<file path="src/rtl/hazard_unit_mc.sv">
// rtl/hazard_unit_mc.sv - RV32 5-stage hazard unit with M-extension occupancy control
// Forwarding, load-use stall, branch flush, MUL/DIV hold in E and saturating perf counters.
module hazard_unit_mc #(
    parameter int ADDRESS_WIDTH = 5,
    parameter int MUL_LATENCY   = 2,
    parameter int DIV_LATENCY   = 34,
    parameter int CNT_WIDTH     = 32
) (
    input  logic                     clk,
    input  logic                     rst_n,
    input  logic [ADDRESS_WIDTH-1:0] Rs1D,
    input  logic [ADDRESS_WIDTH-1:0] Rs2D,
    input  logic [ADDRESS_WIDTH-1:0] Rs1E,
    input  logic [ADDRESS_WIDTH-1:0] Rs2E,
    input  logic [ADDRESS_WIDTH-1:0] RdE,
    input  logic [ADDRESS_WIDTH-1:0] RdM,
    input  logic [ADDRESS_WIDTH-1:0] RdW,
    input  logic                     RegWriteE,
    input  logic                     RegWriteM,
    input  logic                     RegWriteW,
    input  logic [1:0]               ResultSrcE,
    input  logic                     PCSrcE,
    input  logic                     MulE,
    input  logic                     DivE,
    output logic [1:0]               ForwardAE,
    output logic [1:0]               ForwardBE,
    output logic                     StallF,
    output logic                     StallD,
    output logic                     StallE,
    output logic                     FlushD,
    output logic                     FlushE,
    output logic                     FlushM,
    output logic                     MdBusy,
    output logic [CNT_WIDTH-1:0]     StallCycles,
    output logic [CNT_WIDTH-1:0]     FlushEvents
);

    localparam int MAX_LAT = (MUL_LATENCY > DIV_LATENCY) ? MUL_LATENCY : DIV_LATENCY;
    localparam int CW      = $clog2(MAX_LAT + 1);

    typedef enum logic [1:0] {
        IDLE = 2'd0,
        BUSY = 2'd1,
        DONE = 2'd2
    } md_state_t;

    md_state_t            state_q;
    logic [CW-1:0]        cnt_q;
    logic [CNT_WIDTH-1:0] stall_cnt_q, stall_cnt_d;
    logic [CNT_WIDTH-1:0] flush_cnt_q, flush_cnt_d;

    logic [31:0] lat;
    logic        md_start;
    logic        lw_stall;
    logic        md_stall;
    logic        unused_result_src;

    assign unused_result_src = ResultSrcE[1];

    assign lat      = MulE ? 32'(MUL_LATENCY) : 32'(DIV_LATENCY);
    assign md_start = MulE | DivE;

    always_comb begin
        ForwardAE = 2'd0;
        if (Rs1E == RdM && RegWriteM && Rs1E != '0)
            ForwardAE = 2'd2;
        else if (Rs1E == RdW && RegWriteW && Rs1E != '0)
            ForwardAE = 2'd1;

        ForwardBE = 2'd0;
        if (Rs2E == RdM && RegWriteM && Rs2E != '0)
            ForwardBE = 2'd2;
        else if (Rs2E == RdW && RegWriteW && Rs2E != '0)
            ForwardBE = 2'd1;
    end

    assign lw_stall = ResultSrcE[0] & RegWriteE & (RdE != '0) & ((Rs1D == RdE) | (Rs2D == RdE));

    // The start cycle already stalls; DONE is the release cycle. Nothing is held while in reset.
    assign md_stall = rst_n & (((state_q == IDLE) & md_start & (lat >= 32'd2)) | (state_q == BUSY));

    assign StallF = lw_stall | md_stall;
    assign StallD = lw_stall | md_stall;
    assign StallE = md_stall;
    assign FlushM = md_stall;
    assign FlushD = PCSrcE & ~md_stall;
    assign FlushE = (lw_stall | PCSrcE) & ~md_stall;
    assign MdBusy = (state_q != IDLE);

    always_ff @(posedge clk or negedge rst_n) begin
        if (!rst_n) begin
            state_q <= IDLE;
            cnt_q   <= '0;
        end else begin
            case (state_q)
                IDLE: begin
                    if (md_start && lat >= 32'd3) begin
                        state_q <= BUSY;
                        cnt_q   <= CW'(lat - 32'd3);
                    end else if (md_start && lat == 32'd2) begin
                        state_q <= DONE;
                    end
                end
                BUSY: begin
                    if (cnt_q == '0)
                        state_q <= DONE;
                    else
                        cnt_q <= cnt_q - CW'(1);
                end
                // The same instruction is leaving E; it must not re-arm the controller.
                DONE:    state_q <= IDLE;
                default: state_q <= IDLE;
            endcase
        end
    end

    always_comb begin
        stall_cnt_d = stall_cnt_q;
        flush_cnt_d = flush_cnt_q;
        if (StallF && stall_cnt_q != '1)
            stall_cnt_d = stall_cnt_q + CNT_WIDTH'(1);
        if (FlushD && flush_cnt_q != '1)
            flush_cnt_d = flush_cnt_q + CNT_WIDTH'(1);
    end

    always_ff @(posedge clk or negedge rst_n) begin
        if (!rst_n) begin
            stall_cnt_q <= '0;
            flush_cnt_q <= '0;
        end else begin
            stall_cnt_q <= stall_cnt_d;
            flush_cnt_q <= flush_cnt_d;
        end
    end

    assign StallCycles = stall_cnt_q;
    assign FlushEvents = flush_cnt_q;

endmodule

</file>
<file path="config.mk">
export PLATFORM = asap7
export DESIGN_NAME = hazard_unit_mc
export DESIGN_NICKNAME = d
export VERILOG_FILES = /design/src/rtl/hazard_unit_mc.sv
export SDC_FILE = /design/constraint.sdc
export NUM_CORES = 1
export LEC_CHECK = 0
export BUFFER_PORTS_ARGS = -buffer_cell BUFx2_ASAP7_75t_R
export CORE_UTILIZATION = 59
export CORNER = BC
export CTS_CLUSTER_DIAMETER = 20
export CTS_CLUSTER_SIZE = 8
export DETAILED_ROUTE_END_ITERATION = 8
export PLACE_DENSITY = 0.95
export SYNTH_ARGS = -nofsm -noshare
export SYNTH_HDL_FRONTEND = slang
export SYNTH_SLANG_ARGS = --single-unit
</file>
<file path="constraint.sdc">
# times in ps, capacitances in fF
create_clock -name clk -period 430 [get_ports clk]
set_input_delay 64.5 -clock clk [delete_from_list [all_inputs] [get_ports clk]]
set_output_delay 64.5 -clock clk [all_outputs]
set_load 1 [all_outputs]
</file>
# --- Word level (Yosys, flattened, before mapping) ---
# Cells that the tools add are included.
word_totals:
  n_memories: 0
  wordCells: 71
  output_inout_bits: 75
  regBits: 72
  mem_bits_rw: 0
  mem_bits_ro: 0
  input_bits: 45
  latchBits: 0
classes:
  n_lt_le_gt_ge: 2
  n_mul: 0
  n_shift: 0
  bitwise_logic: 14
  n_mux: 12
  add_sub_neg: 4
  n_div: 0
  n_reduce_logical: 21
  eq_ne: 14
op_table:
  columns: ["operator", "count"]
  rows:
  - ["$add A32 B1 Y32 const B", 2]
  - ["$ne A32 B32 Y1 const B", 2]
  - ["$eq A5 B5 Y1", 6]
  - ["$mux W6", 3]
  - ["$reduce_bool A5 Y1", 3]
  - ["$ge A6 B2 Y1 const B", 2]
  - ["$logic_and A1 B1 Y1", 12]
  - ["$pmux W6 S2", 1]
  - ["$mux W2", 5]
  - ["$and A1 B1 Y1", 8]
  - ["$eq A6 B2 Y1 const B", 1]
  - ["$logic_not A6 Y1", 1]
  - ["$sub A6 B1 Y6 const B", 1]
  - ["$sub A6 B2 Y6 const B", 1]
  - ["$or A1 B1 Y1", 5]
  - ["$ne A2 B1 Y1 const B", 2]
  - ["$pmux W2 S2", 1]
  - ["$reduce_bool A2 Y1", 2]
  - ["$ne A3 B1 Y1 const B", 1]
  - ["$reduce_and A3 Y1", 1]
  - ["$eq A2 B1 Y1 const B", 1]
  - ["$logic_not A2 Y1", 1]
  - ["$mux W1", 2]
  - ["$ne A2 B2 Y1 const B", 1]
  - ["2 further kinds", 2]

# --- Logic depth before layout (Yosys ltp) ---
# Gate-level depths: netlist (run 1).
logic_depth:
  ltp_word: 8
  mapped_depth: 8
  ltp_nobuf: 6

# --- Worst setup path after synthesis (run 1) ---
# No wires, ideal clock.
synth_path:
  path_kind: "reg-to-reg"
  start: "register flush_cnt_q[1], in the netlist FlushEvents[1]"
  end: "register flush_cnt_q[31], in the netlist FlushEvents[31]"
  period_less_slack_ps: 271.2
  slack_ps: 158.8
  n_path_buf: 0
  required_time_ps: 414.8
  setup_time_ps: 15.2
  arrival_ps: 256.0
  path_stages_with_launch: 7
  path_cell_list: "DFFASRHQNx1 -> OR5x1 -> OR4x2 -> OR5x1 -> OR3x2 -> OR5x1 -> NAND2x1"
synth_between:
  elab_chain_cells: 2
  word_cells_on_any_way: 3
  classes_between: "add/sub (1); eq/ne (1); reduce/logical (1)"
synth_lines:
  columns: ["item", "line_no", "text"]
  rows:
  - ["start: declaration", "50", "logic [CNT_WIDTH-1:0] flush_cnt_q, flush_cnt_d;"]
  - ["start signal: assignment", "132", "flush_cnt_q <= flush_cnt_d;"]
  - ["branches (longest 2 deep; another with $add A32 B1 Y32)", null, null]
# Parallel ways; which one is timed is not known.
# A chain may end at the register's enable or synchronous reset.

# --- Worst setup path after layout (run 1) ---
layout_path:
  start: "register stall_cnt_q[0], in the netlist StallCycles[0]"
  end: "register stall_cnt_q[18], in the netlist StallCycles[18]"
layout_between:
  elab_chain_cells: 2
  word_cells_on_any_way: 3
  classes_between: "add/sub (1); eq/ne (1); reduce/logical (1)"
layout_lines:
  columns: ["item", "line_no", "text"]
  rows:
  - ["start: declaration", "49", "logic [CNT_WIDTH-1:0] stall_cnt_q, stall_cnt_d;"]
  - ["start signal: assignment", "131", "stall_cnt_q <= stall_cnt_d;"]
  - ["branches (longest 2 deep; another with $add A32 B1 Y32)", null, null]
# Parallel ways; which one is timed is not known.

==> out/results.ini, run 1 <==
[drt]
drc_errors=0
ant_nets=0
wl_per_cell_um=1.86
drt_first_pass_iters=3
route.m4.wl_um=165
vias_per_cell=6.65
wl_m2_um=405
routed_wirelength_mm=1.26
wl_m3_um=635
vias=4495
drt_iter0_markers=113

[floorplanning]
die_x_um=12.2
rows=37
die_y_um=12.2
fp.dieArea_um2=148
initial_utilization_pct=60.3
ios=120
fp.coreArea_um2=101

[setup_path]
cp.arrival_ps=356
critPathLaunchType=flip-flop
cp-end-kind=flip-flop
cp.required_ps=463
critical_path_class=flip-flop to flip-flop
path_max_fanout=26

[finish]
drive_gt1_share_pct=40.0
diodes=0
nets=642
layout_commonest_cell=BUFx2
regArea_um2=27.3
synthToLayoutAreaGrowth_pct=24.3
finalInstanceArea_um2=75.5
final_cells=676
nFillCells=467
multi_input_area_um2=29.5
most-common-layout-cells=128 x BUFx2, 74 x INVx1, 72 x DFFASRHQNx1, 72 x TIEHIx1, 67 x XNOR2x2

[yosys]
async_flop_share_pct=100
synth_top_area_share_pct=44.9
synthCells=405
yosysSeqAreaShare_pct=44.9
synthDistinctLibCells=29
ys_warn_count=1
synth_area_per_cell_um2=0.150
synth.cell_area_um2=60.8
yosys.area.top_type=DFFASRHQNx1
synth.ff_latch_count=72
ys.flop_type=DFFASRHQNx1
synth_area_leaders=DFFASRHQNx1 45%, XNOR2x2 18%, INVx1 5.3%

[power_and_ir_drop]
powerDensity_nw_per_um2=9870
irDropWorstVdd_uv=6050
leakagePower_nw=40.6

[clock_tree]
cts.clk_slew.worst_paths_ps=27
cts_resized=0
clockBufferDepth=2
tritoncts=built
root_buffer=BUFx2
clock_sink_count=72
cts_buffers=9
worstSkewPairLatency_ps=47
cts-hold-fix-buffers=0
cts_max_level=3
cts_post_setup_buffers_inserted=0

[sta]
fin_crit_sh_pct=75.1
relSlewSlack_pct=46.8
fmax_ghz=3.09
finalHoldViolations=0
rsz0062_at_grt=no
fin_crit_ps=323
final.setup.tns_ps=0
finClkSkew_ps=5.00
tightestPinTransition_ps=170
whs_ps=38.1
finalSetupViolCount=0
drv_slew=0

[place]
place_congestion=0.551
place_area_um2=74.1
portBuffers=118
post-place-cells=660
post-dp-hpwl_mm=1.02

[job]
drv_cap=0

[hold_path]
hold_path_class=input pin to flip-flop

[grt]
grt-ovfl-total=0
grt_pass1_vias=4352
grt_pass1_wl_mm=2.02
grt_start_max_net_pins=73
track_usage_pct=10.3

[status]
status=finished, final reports clean

==> Yosys cell counts, drive strengths merged, types with 7 or more instances <==
cell type / count
OR3: 35
OR2: 7
XNOR2: 70
AND2: 13
BUF: 9
OAI21: 15
OA21: 8
NOR2: 14
OR4: 29
INV: 74
DFFASRHQN: 72
AND4: 8
OR5: 17
==> registers in the layout (all words and copies together) (netlist names) <==
register	flops
state_q	2
cnt_q	6
FlushEvents	32
StallCycles	32
==> where the power goes <==
part / total [mW] / internal, mW / switching, mW / leakage, nW
sequential: 0.323 / 0.269 / 0.0537 / 8.42
clock: 0.153 / 0.0624 / 0.0904 / 1.04
combinational: 0.270 / 0.148 / 0.121 / 31.1
==> worst paths after layout <==
kind / start / to / slack, ps / cells past startpoint
worst max register to register: StallCycles[0]$_DFFE_PN0P_ / StallCycles[18]$_DFFE_PN0P_ / 107 / 6
worst min register to register: StallCycles[31]$_DFFE_PN0P_ / StallCycles[31]$_DFFE_PN0P_ / 41 / 1
min in group asynchronous: rst_n / StallCycles[31]$_DFFE_PN0P_ / 53 / 2
worst max-delay path: StallCycles[0]$_DFFE_PN0P_ / StallCycles[18]$_DFFE_PN0P_ / 107 / 6
worst min-delay path: MulE / state_q[1]$_DFFE_PN0P_ / 38 / 2
max in group asynchronous: rst_n / FlushEvents[21]$_DFFE_PN0P_ / 332 / 2
==> layout make-up <==
| type | count | area share (%) |
|---|---|---|
| Timing Repair Buffer | 119 | 11.5 |
| Sequential cell | 72 | 36.1 |
| Multi-Input combinational cell | 249 | 39.1 |
| Inverter | 74 | 4.29 |
| Tie cell | 72 | 4.17 |
| Tap cell | 74 | 2.86 |
| Clock inverter | 4 | 0.425 |
| Clock buffer | 12 | 1.51 |
==> cells by family (layout without fill, tap and decap cells) <==
kind of cell	count (synthesis)	after routing	synth area share, %
AOI/OAI and AO/OA	37	37	7.12
other	1	72	0.0720
and+or+nand+nor	142	142	22.9
xor gates and xnor gates	70	70	18.5
DFF	72	72	44.9
buffers and inverters	83	209	6.43
==> routing by layer <==
layer	global-route usage, %	share of wire, %
M7	0	0
M6	0	0.16
M5	3.06	3.9
M4	4.68	13
M3	21.2	50
M2	21.6	32
==> metrics by stage <==
stage               worst slack (ps)  power (mW)  util [%]
global placement                 118       0.591      73.4
detailed placement               116       0.600      73.4
CTS                              110       0.748      74.9
finish                           107       0.745      74.9
floorplan                        159       0.516         -
global route                    97.6       0.771      74.9
==> worst max-delay path: stages (launching register included) <==
cell,delay [ps]
DFFASRHQNx1,58
OR4x1,44
OR4x1,57
OR4x1,41
OAI21x1,38
NOR3x1,40
XNOR2x2,27
No activity file was read; power rests on OpenSTA's default activity.
==> run 2, diff against run 1 <==
- CORE_UTILIZATION: 59 -> 49
- PLACE_DENSITY: 0.95 -> 0.9
- clock period: 430 -> 290 ps (I/O delays scaled with it)
==> out/results.ini, run 2 (synthesis results as in run 1) <==
[finish]
layout_commonest_cell=BUFx2
nFillCells=561
synthToLayoutAreaGrowth_pct=27.8
nets=658
most-common-layout-cells=118 x BUFx2, 74 x INVx1, 72 x DFFASRHQNx1, 72 x TIEHIx1, 67 x XNOR2x2
drive_gt1_share_pct=41.5
finalInstanceArea_um2=77.7
diodes=0

[drt]
wl_per_cell_um=1.83
vias=4597
routed_wirelength_mm=1.27
vias_per_cell=6.60
drt_first_pass_iters=2
ant_nets=0
drt_iter0_markers=61
drc_errors=0

[clock_tree]
cts_post_setup_buffers_inserted=0
root_buffer=BUFx4
tritoncts=built
cts-hold-fix-buffers=0
cts_buffers=9
cts_resized=0
clock_sink_count=72
clockBufferDepth=2
cts_max_level=3
worstSkewPairLatency_ps=46
cts.clk_slew.worst_paths_ps=17

[status]
status=finished, final reports clean

[grt]
grt_pass1_vias=4486
grt_pass1_wl_mm=2.09
grt-ovfl-total=0
grt_start_max_net_pins=73
track_usage_pct=9.00

[sta]
tightestPinTransition_ps=143
fin_crit_ps=269
fin_crit_sh_pct=92.6
finClkSkew_ps=3.02
rsz0062_at_grt=no
finalHoldViolations=0
finalSetupViolCount=0
drv_slew=0
relSlewSlack_pct=55.2
final.setup.tns_ps=0
fmax_ghz=3.72

[setup_path]
r2r_setup_slack_ps=21
ff2ff_path_depth=6
path_cells=OR5x1, OR4x2, OR5x1, OR3x2, OR5x1, NAND2x1
path_max_fanout=7
slowest_delay_ps=50
critical-path-slowest-cell=DFFASRHQNx1
cp-end-kind=flip-flop
critPathLaunchType=flip-flop
cp.required_ps=322
timing.rr.start=FlushEvents[2]$_DFFE_PN0P_
timing.critical_path.mode_cell=OR5x1
crit_buf_inv=0
critical_path_class=flip-flop to flip-flop
path_delay_family=simple AND/OR/NAND/NOR gates
cp.arrival_ps=301
worst_r2r_endpoint=FlushEvents[31]$_DFFE_PN0P_

[power_and_ir_drop]
power_frac_seq_pct=39.7
p_sw_share_pct=32.8
net-switching-power_mw=0.390
p_clk_share_pct=24.2
irDropWorstVdd_uv=9640
p_total_mw=1.19
combPwrFrac_pct=36.2
p_int_mw=0.799
powerDensity_nw_per_um2=15300
leakagePower_nw=42.8

[job]
drv_cap=0

[place]
post-dp-hpwl_mm=1.04
place_congestion=0.535
portBuffers=118
place_area_um2=75.8

[floorplanning]
fp.dieArea_um2=173
ios=120
rows=40
die_y_um=13.1
die_x_um=13.1
initial_utilization_pct=50.8
fp.coreArea_um2=120

[hold_path]
hold_path_class=input pin to async pin

==> run 2: cell count changes in the layout (fill, tap and decap cells not counted), sizes merged <==
| cell | delta |
|---|---|
| BUF | +18 |
| INV | -3 |
==> run 2: metal layers <==
layer	GRT usage, %	share of wire (%)	wire length [um]
M7	0	0	0
M6	0	0	0
M5	3.22	4.5	57
M4	2.98	11	146
M3	18.3	51	651
M2	19.6	33	417
==> run 2: layout make-up <==
class | count | area [um^2] | share of cell area [%]
tap | 80 | 2.33 | 3.00
tie | 72 | 3.15 | 4.05
clock inverter | 1 | 0.0875 | 0.113
timing repair buffer | 135 | 10.2 | 13.1
sequential | 72 | 27.3 | 35.1
clock buffer | 14 | 1.85 | 2.38
multi-input combinational | 249 | 29.5 | 38.0
inverter | 74 | 3.24 | 4.17
==> run 2: how the worst max path moves through the flow <==
stage	from	endpoint	slack (ps)	depth (start not counted)
after CTS	FlushEvents[2]$_DFFE_PN0P_	FlushEvents[31]$_DFFE_PN0P_	22	6
after floorplan	FlushEvents[1]$_DFFE_PN0P_	FlushEvents[31]$_DFFE_PN0P_	19	6
final	FlushEvents[2]$_DFFE_PN0P_	FlushEvents[31]$_DFFE_PN0P_	21	6
after global routing	FlushEvents[2]$_DFFE_PN0P_	FlushEvents[31]$_DFFE_PN0P_	16	6
after global placement	FlushEvents[2]$_DFFE_PN0P_	FlushEvents[31]$_DFFE_PN0P_	29	6
after detailed placement	FlushEvents[2]$_DFFE_PN0P_	FlushEvents[31]$_DFFE_PN0P_	27	6
==> run 2: power by group through the flow <==
stage / registers (mW) / clock network, mW / logic, mW
detailed placement: 0.479 / 0 / 0.432
CTS: 0.472 / 0.289 / 0.434
global placement: 0.476 / 0 / 0.425
floorplan: 0.476 / 0 / 0.289
global route: 0.477 / 0.300 / 0.451
finish: 0.472 / 0.287 / 0.430
==> run 2: through the flow <==
step | instances | worst slack, ps | util (%) | hold slack [ps]
floorplan | 476 | 18.8 | - | 26.6
global placement | 682 | 29.0 | 63.4 | 38.8
detailed placement | 682 | 26.7 | 63.4 | 39.3
CTS | 697 | 22.0 | 65.0 | 20.5
global route | 697 | 15.7 | 65.0 | 6.36
finish | 697 | 21.5 | 65.0 | 8.11
==> run 3, diff against run 2 <==
- CORE_ASPECT_RATIO: unset -> 0.75
- GPL_ROUTABILITY_DRIVEN: unset -> 0
==> out/results.ini, run 3 (synthesis results as in run 1) <==
[status]
status=finished, final reports clean

[sta]
tightestPinTransition_ps=105
whs_ps=13.6
final.setup.tns_ps=0
rsz0062_at_grt=no
finalSetupViolCount=0
finClkSkew_ps=3.79
drv_slew=0
fin_crit_ps=279
fmax_ghz=3.58
finalHoldViolations=0
relSlewSlack_pct=67.3
fin_crit_sh_pct=96.2

[power_and_ir_drop]
irDropWorstVdd_uv=3900
p_total_mw=1.16
leakagePower_nw=42.1
powerDensity_nw_per_um2=15100

[grt]
grt_pass1_wl_mm=2.05
grt-ovfl-total=0
grt_pass1_vias=4381
track_usage_pct=8.98
grt_start_max_net_pins=73

[setup_path]
path_cells=OR4x1, OR5x1, NOR3x1, AO21x1, OR5x1, XNOR2x2
path_max_fanout=15
critical-path-slowest-cell=DFFASRHQNx1
cp.arrival_ps=313
timing.critical_path.mode_cell=OR5x1
cp.required_ps=324
path_delay_family=simple AND/OR/NAND/NOR gates
critical_path_class=flip-flop to flip-flop
r2r_setup_slack_ps=11
timing.rr.start=FlushEvents[19]$_DFFE_PN0P_
crit_buf_inv=0
cp-end-kind=flip-flop
critPathLaunchType=flip-flop
slowest_delay_ps=59
ff2ff_path_depth=6
worst_r2r_endpoint=FlushEvents[4]$_DFFE_PN0P_

[drt]
vias=4553
wl_per_cell_um=1.83
vias_per_cell=6.66
drt_first_pass_iters=4
ant_nets=0
drc_errors=0
drt_iter0_markers=110
routed_wirelength_mm=1.25

[floorplanning]
fp.dieArea_um2=173
die_y_um=11.6
rows=35
ios=120
die_x_um=14.9
fp.coreArea_um2=121
initial_utilization_pct=50.3

[clock_tree]
cts.clk_slew.worst_paths_ps=19
worstSkewPairLatency_ps=47
cts_post_setup_buffers_inserted=0
cts_max_level=3
cts_buffers=9
clockBufferDepth=2
cts-hold-fix-buffers=0
clock_sink_count=72
tritoncts=built
root_buffer=BUFx4
cts_resized=0

[finish]
drive_gt1_share_pct=41.2
nets=654
layout_commonest_cell=BUFx2
diodes=0
most-common-layout-cells=119 x BUFx2, 74 x INVx1, 72 x DFFASRHQNx1, 72 x TIEHIx1, 67 x XNOR2x2
final_cells=684
synthToLayoutAreaGrowth_pct=26.3

[place]
portBuffers=118
post-place-cells=668
post-dp-hpwl_mm=1.01

[job]
drv_cap=0

[hold_path]
hold_path_class=input pin to async pin

-- run 3: changes by cell type in the layout (fill, tap and decap cells not counted), sizes merged --
cell	before	now
BUF	149	143
INV	75	78
-- run 3: where the power goes --
| group | leakage (nW) | internal [mW] | switching (mW) | total, mW |
|---|---|---|---|---|
| clock | 1.34 | 0.125 | 0.138 | 0.263 |
| combinational | 32.4 | 0.235 | 0.192 | 0.427 |
| sequential | 8.42 | 0.400 | 0.0682 | 0.468 |
-- run 3: how the worst max path moves through the flow --
stage | startpoint | to | slack (ps) | cells after the start
after floorplan | FlushEvents[1]$_DFFE_PN0P_ | FlushEvents[31]$_DFFE_PN0P_ | 19 | 6
after global placement | FlushEvents[19]$_DFFE_PN0P_ | FlushEvents[4]$_DFFE_PN0P_ | 24 | 6
after detailed placement | FlushEvents[19]$_DFFE_PN0P_ | FlushEvents[4]$_DFFE_PN0P_ | 18 | 6
after CTS | FlushEvents[19]$_DFFE_PN0P_ | FlushEvents[4]$_DFFE_PN0P_ | 15 | 6
after global routing | FlushEvents[19]$_DFFE_PN0P_ | FlushEvents[4]$_DFFE_PN0P_ | 5 | 6
final | FlushEvents[19]$_DFFE_PN0P_ | FlushEvents[4]$_DFFE_PN0P_ | 11 | 6
-- run 3: metal layers --
metal	wire [um]	GRT usage [%]	part of all wire, %	vias up
M7	0	0	0	-
M6	0	0	0	0
M5	51	2.89	4.1	0
M4	162	4.36	13	66
M3	592	17.4	47	343
M2	448	19.5	36	2450
M1	-	-	-	1694
-- run 3: metrics by stage --
step | worst slack [ps] | util [%] | instance area [um^2]
after global routing | 5.42 | 63.5 | 76.8
after CTS | 15.2 | 63.5 | 76.8
final | 10.9 | 63.5 | 76.8
after floorplan | 18.8 | - | 63.9
after global placement | 23.8 | 62.1 | 75.1
after detailed placement | 18.4 | 62.1 | 75.1
-- run 3: final cells by class --
type,count,area (um^2)
multi-input cells,249,29.5
flip-flops and latches,72,27.3
fillers,624,44.2
inverters,74,3.24
clock inverters,4,0.321
repair buffers,131,9.80
well taps,70,2.04
tie cells,72,3.15
clock buffers,12,1.40
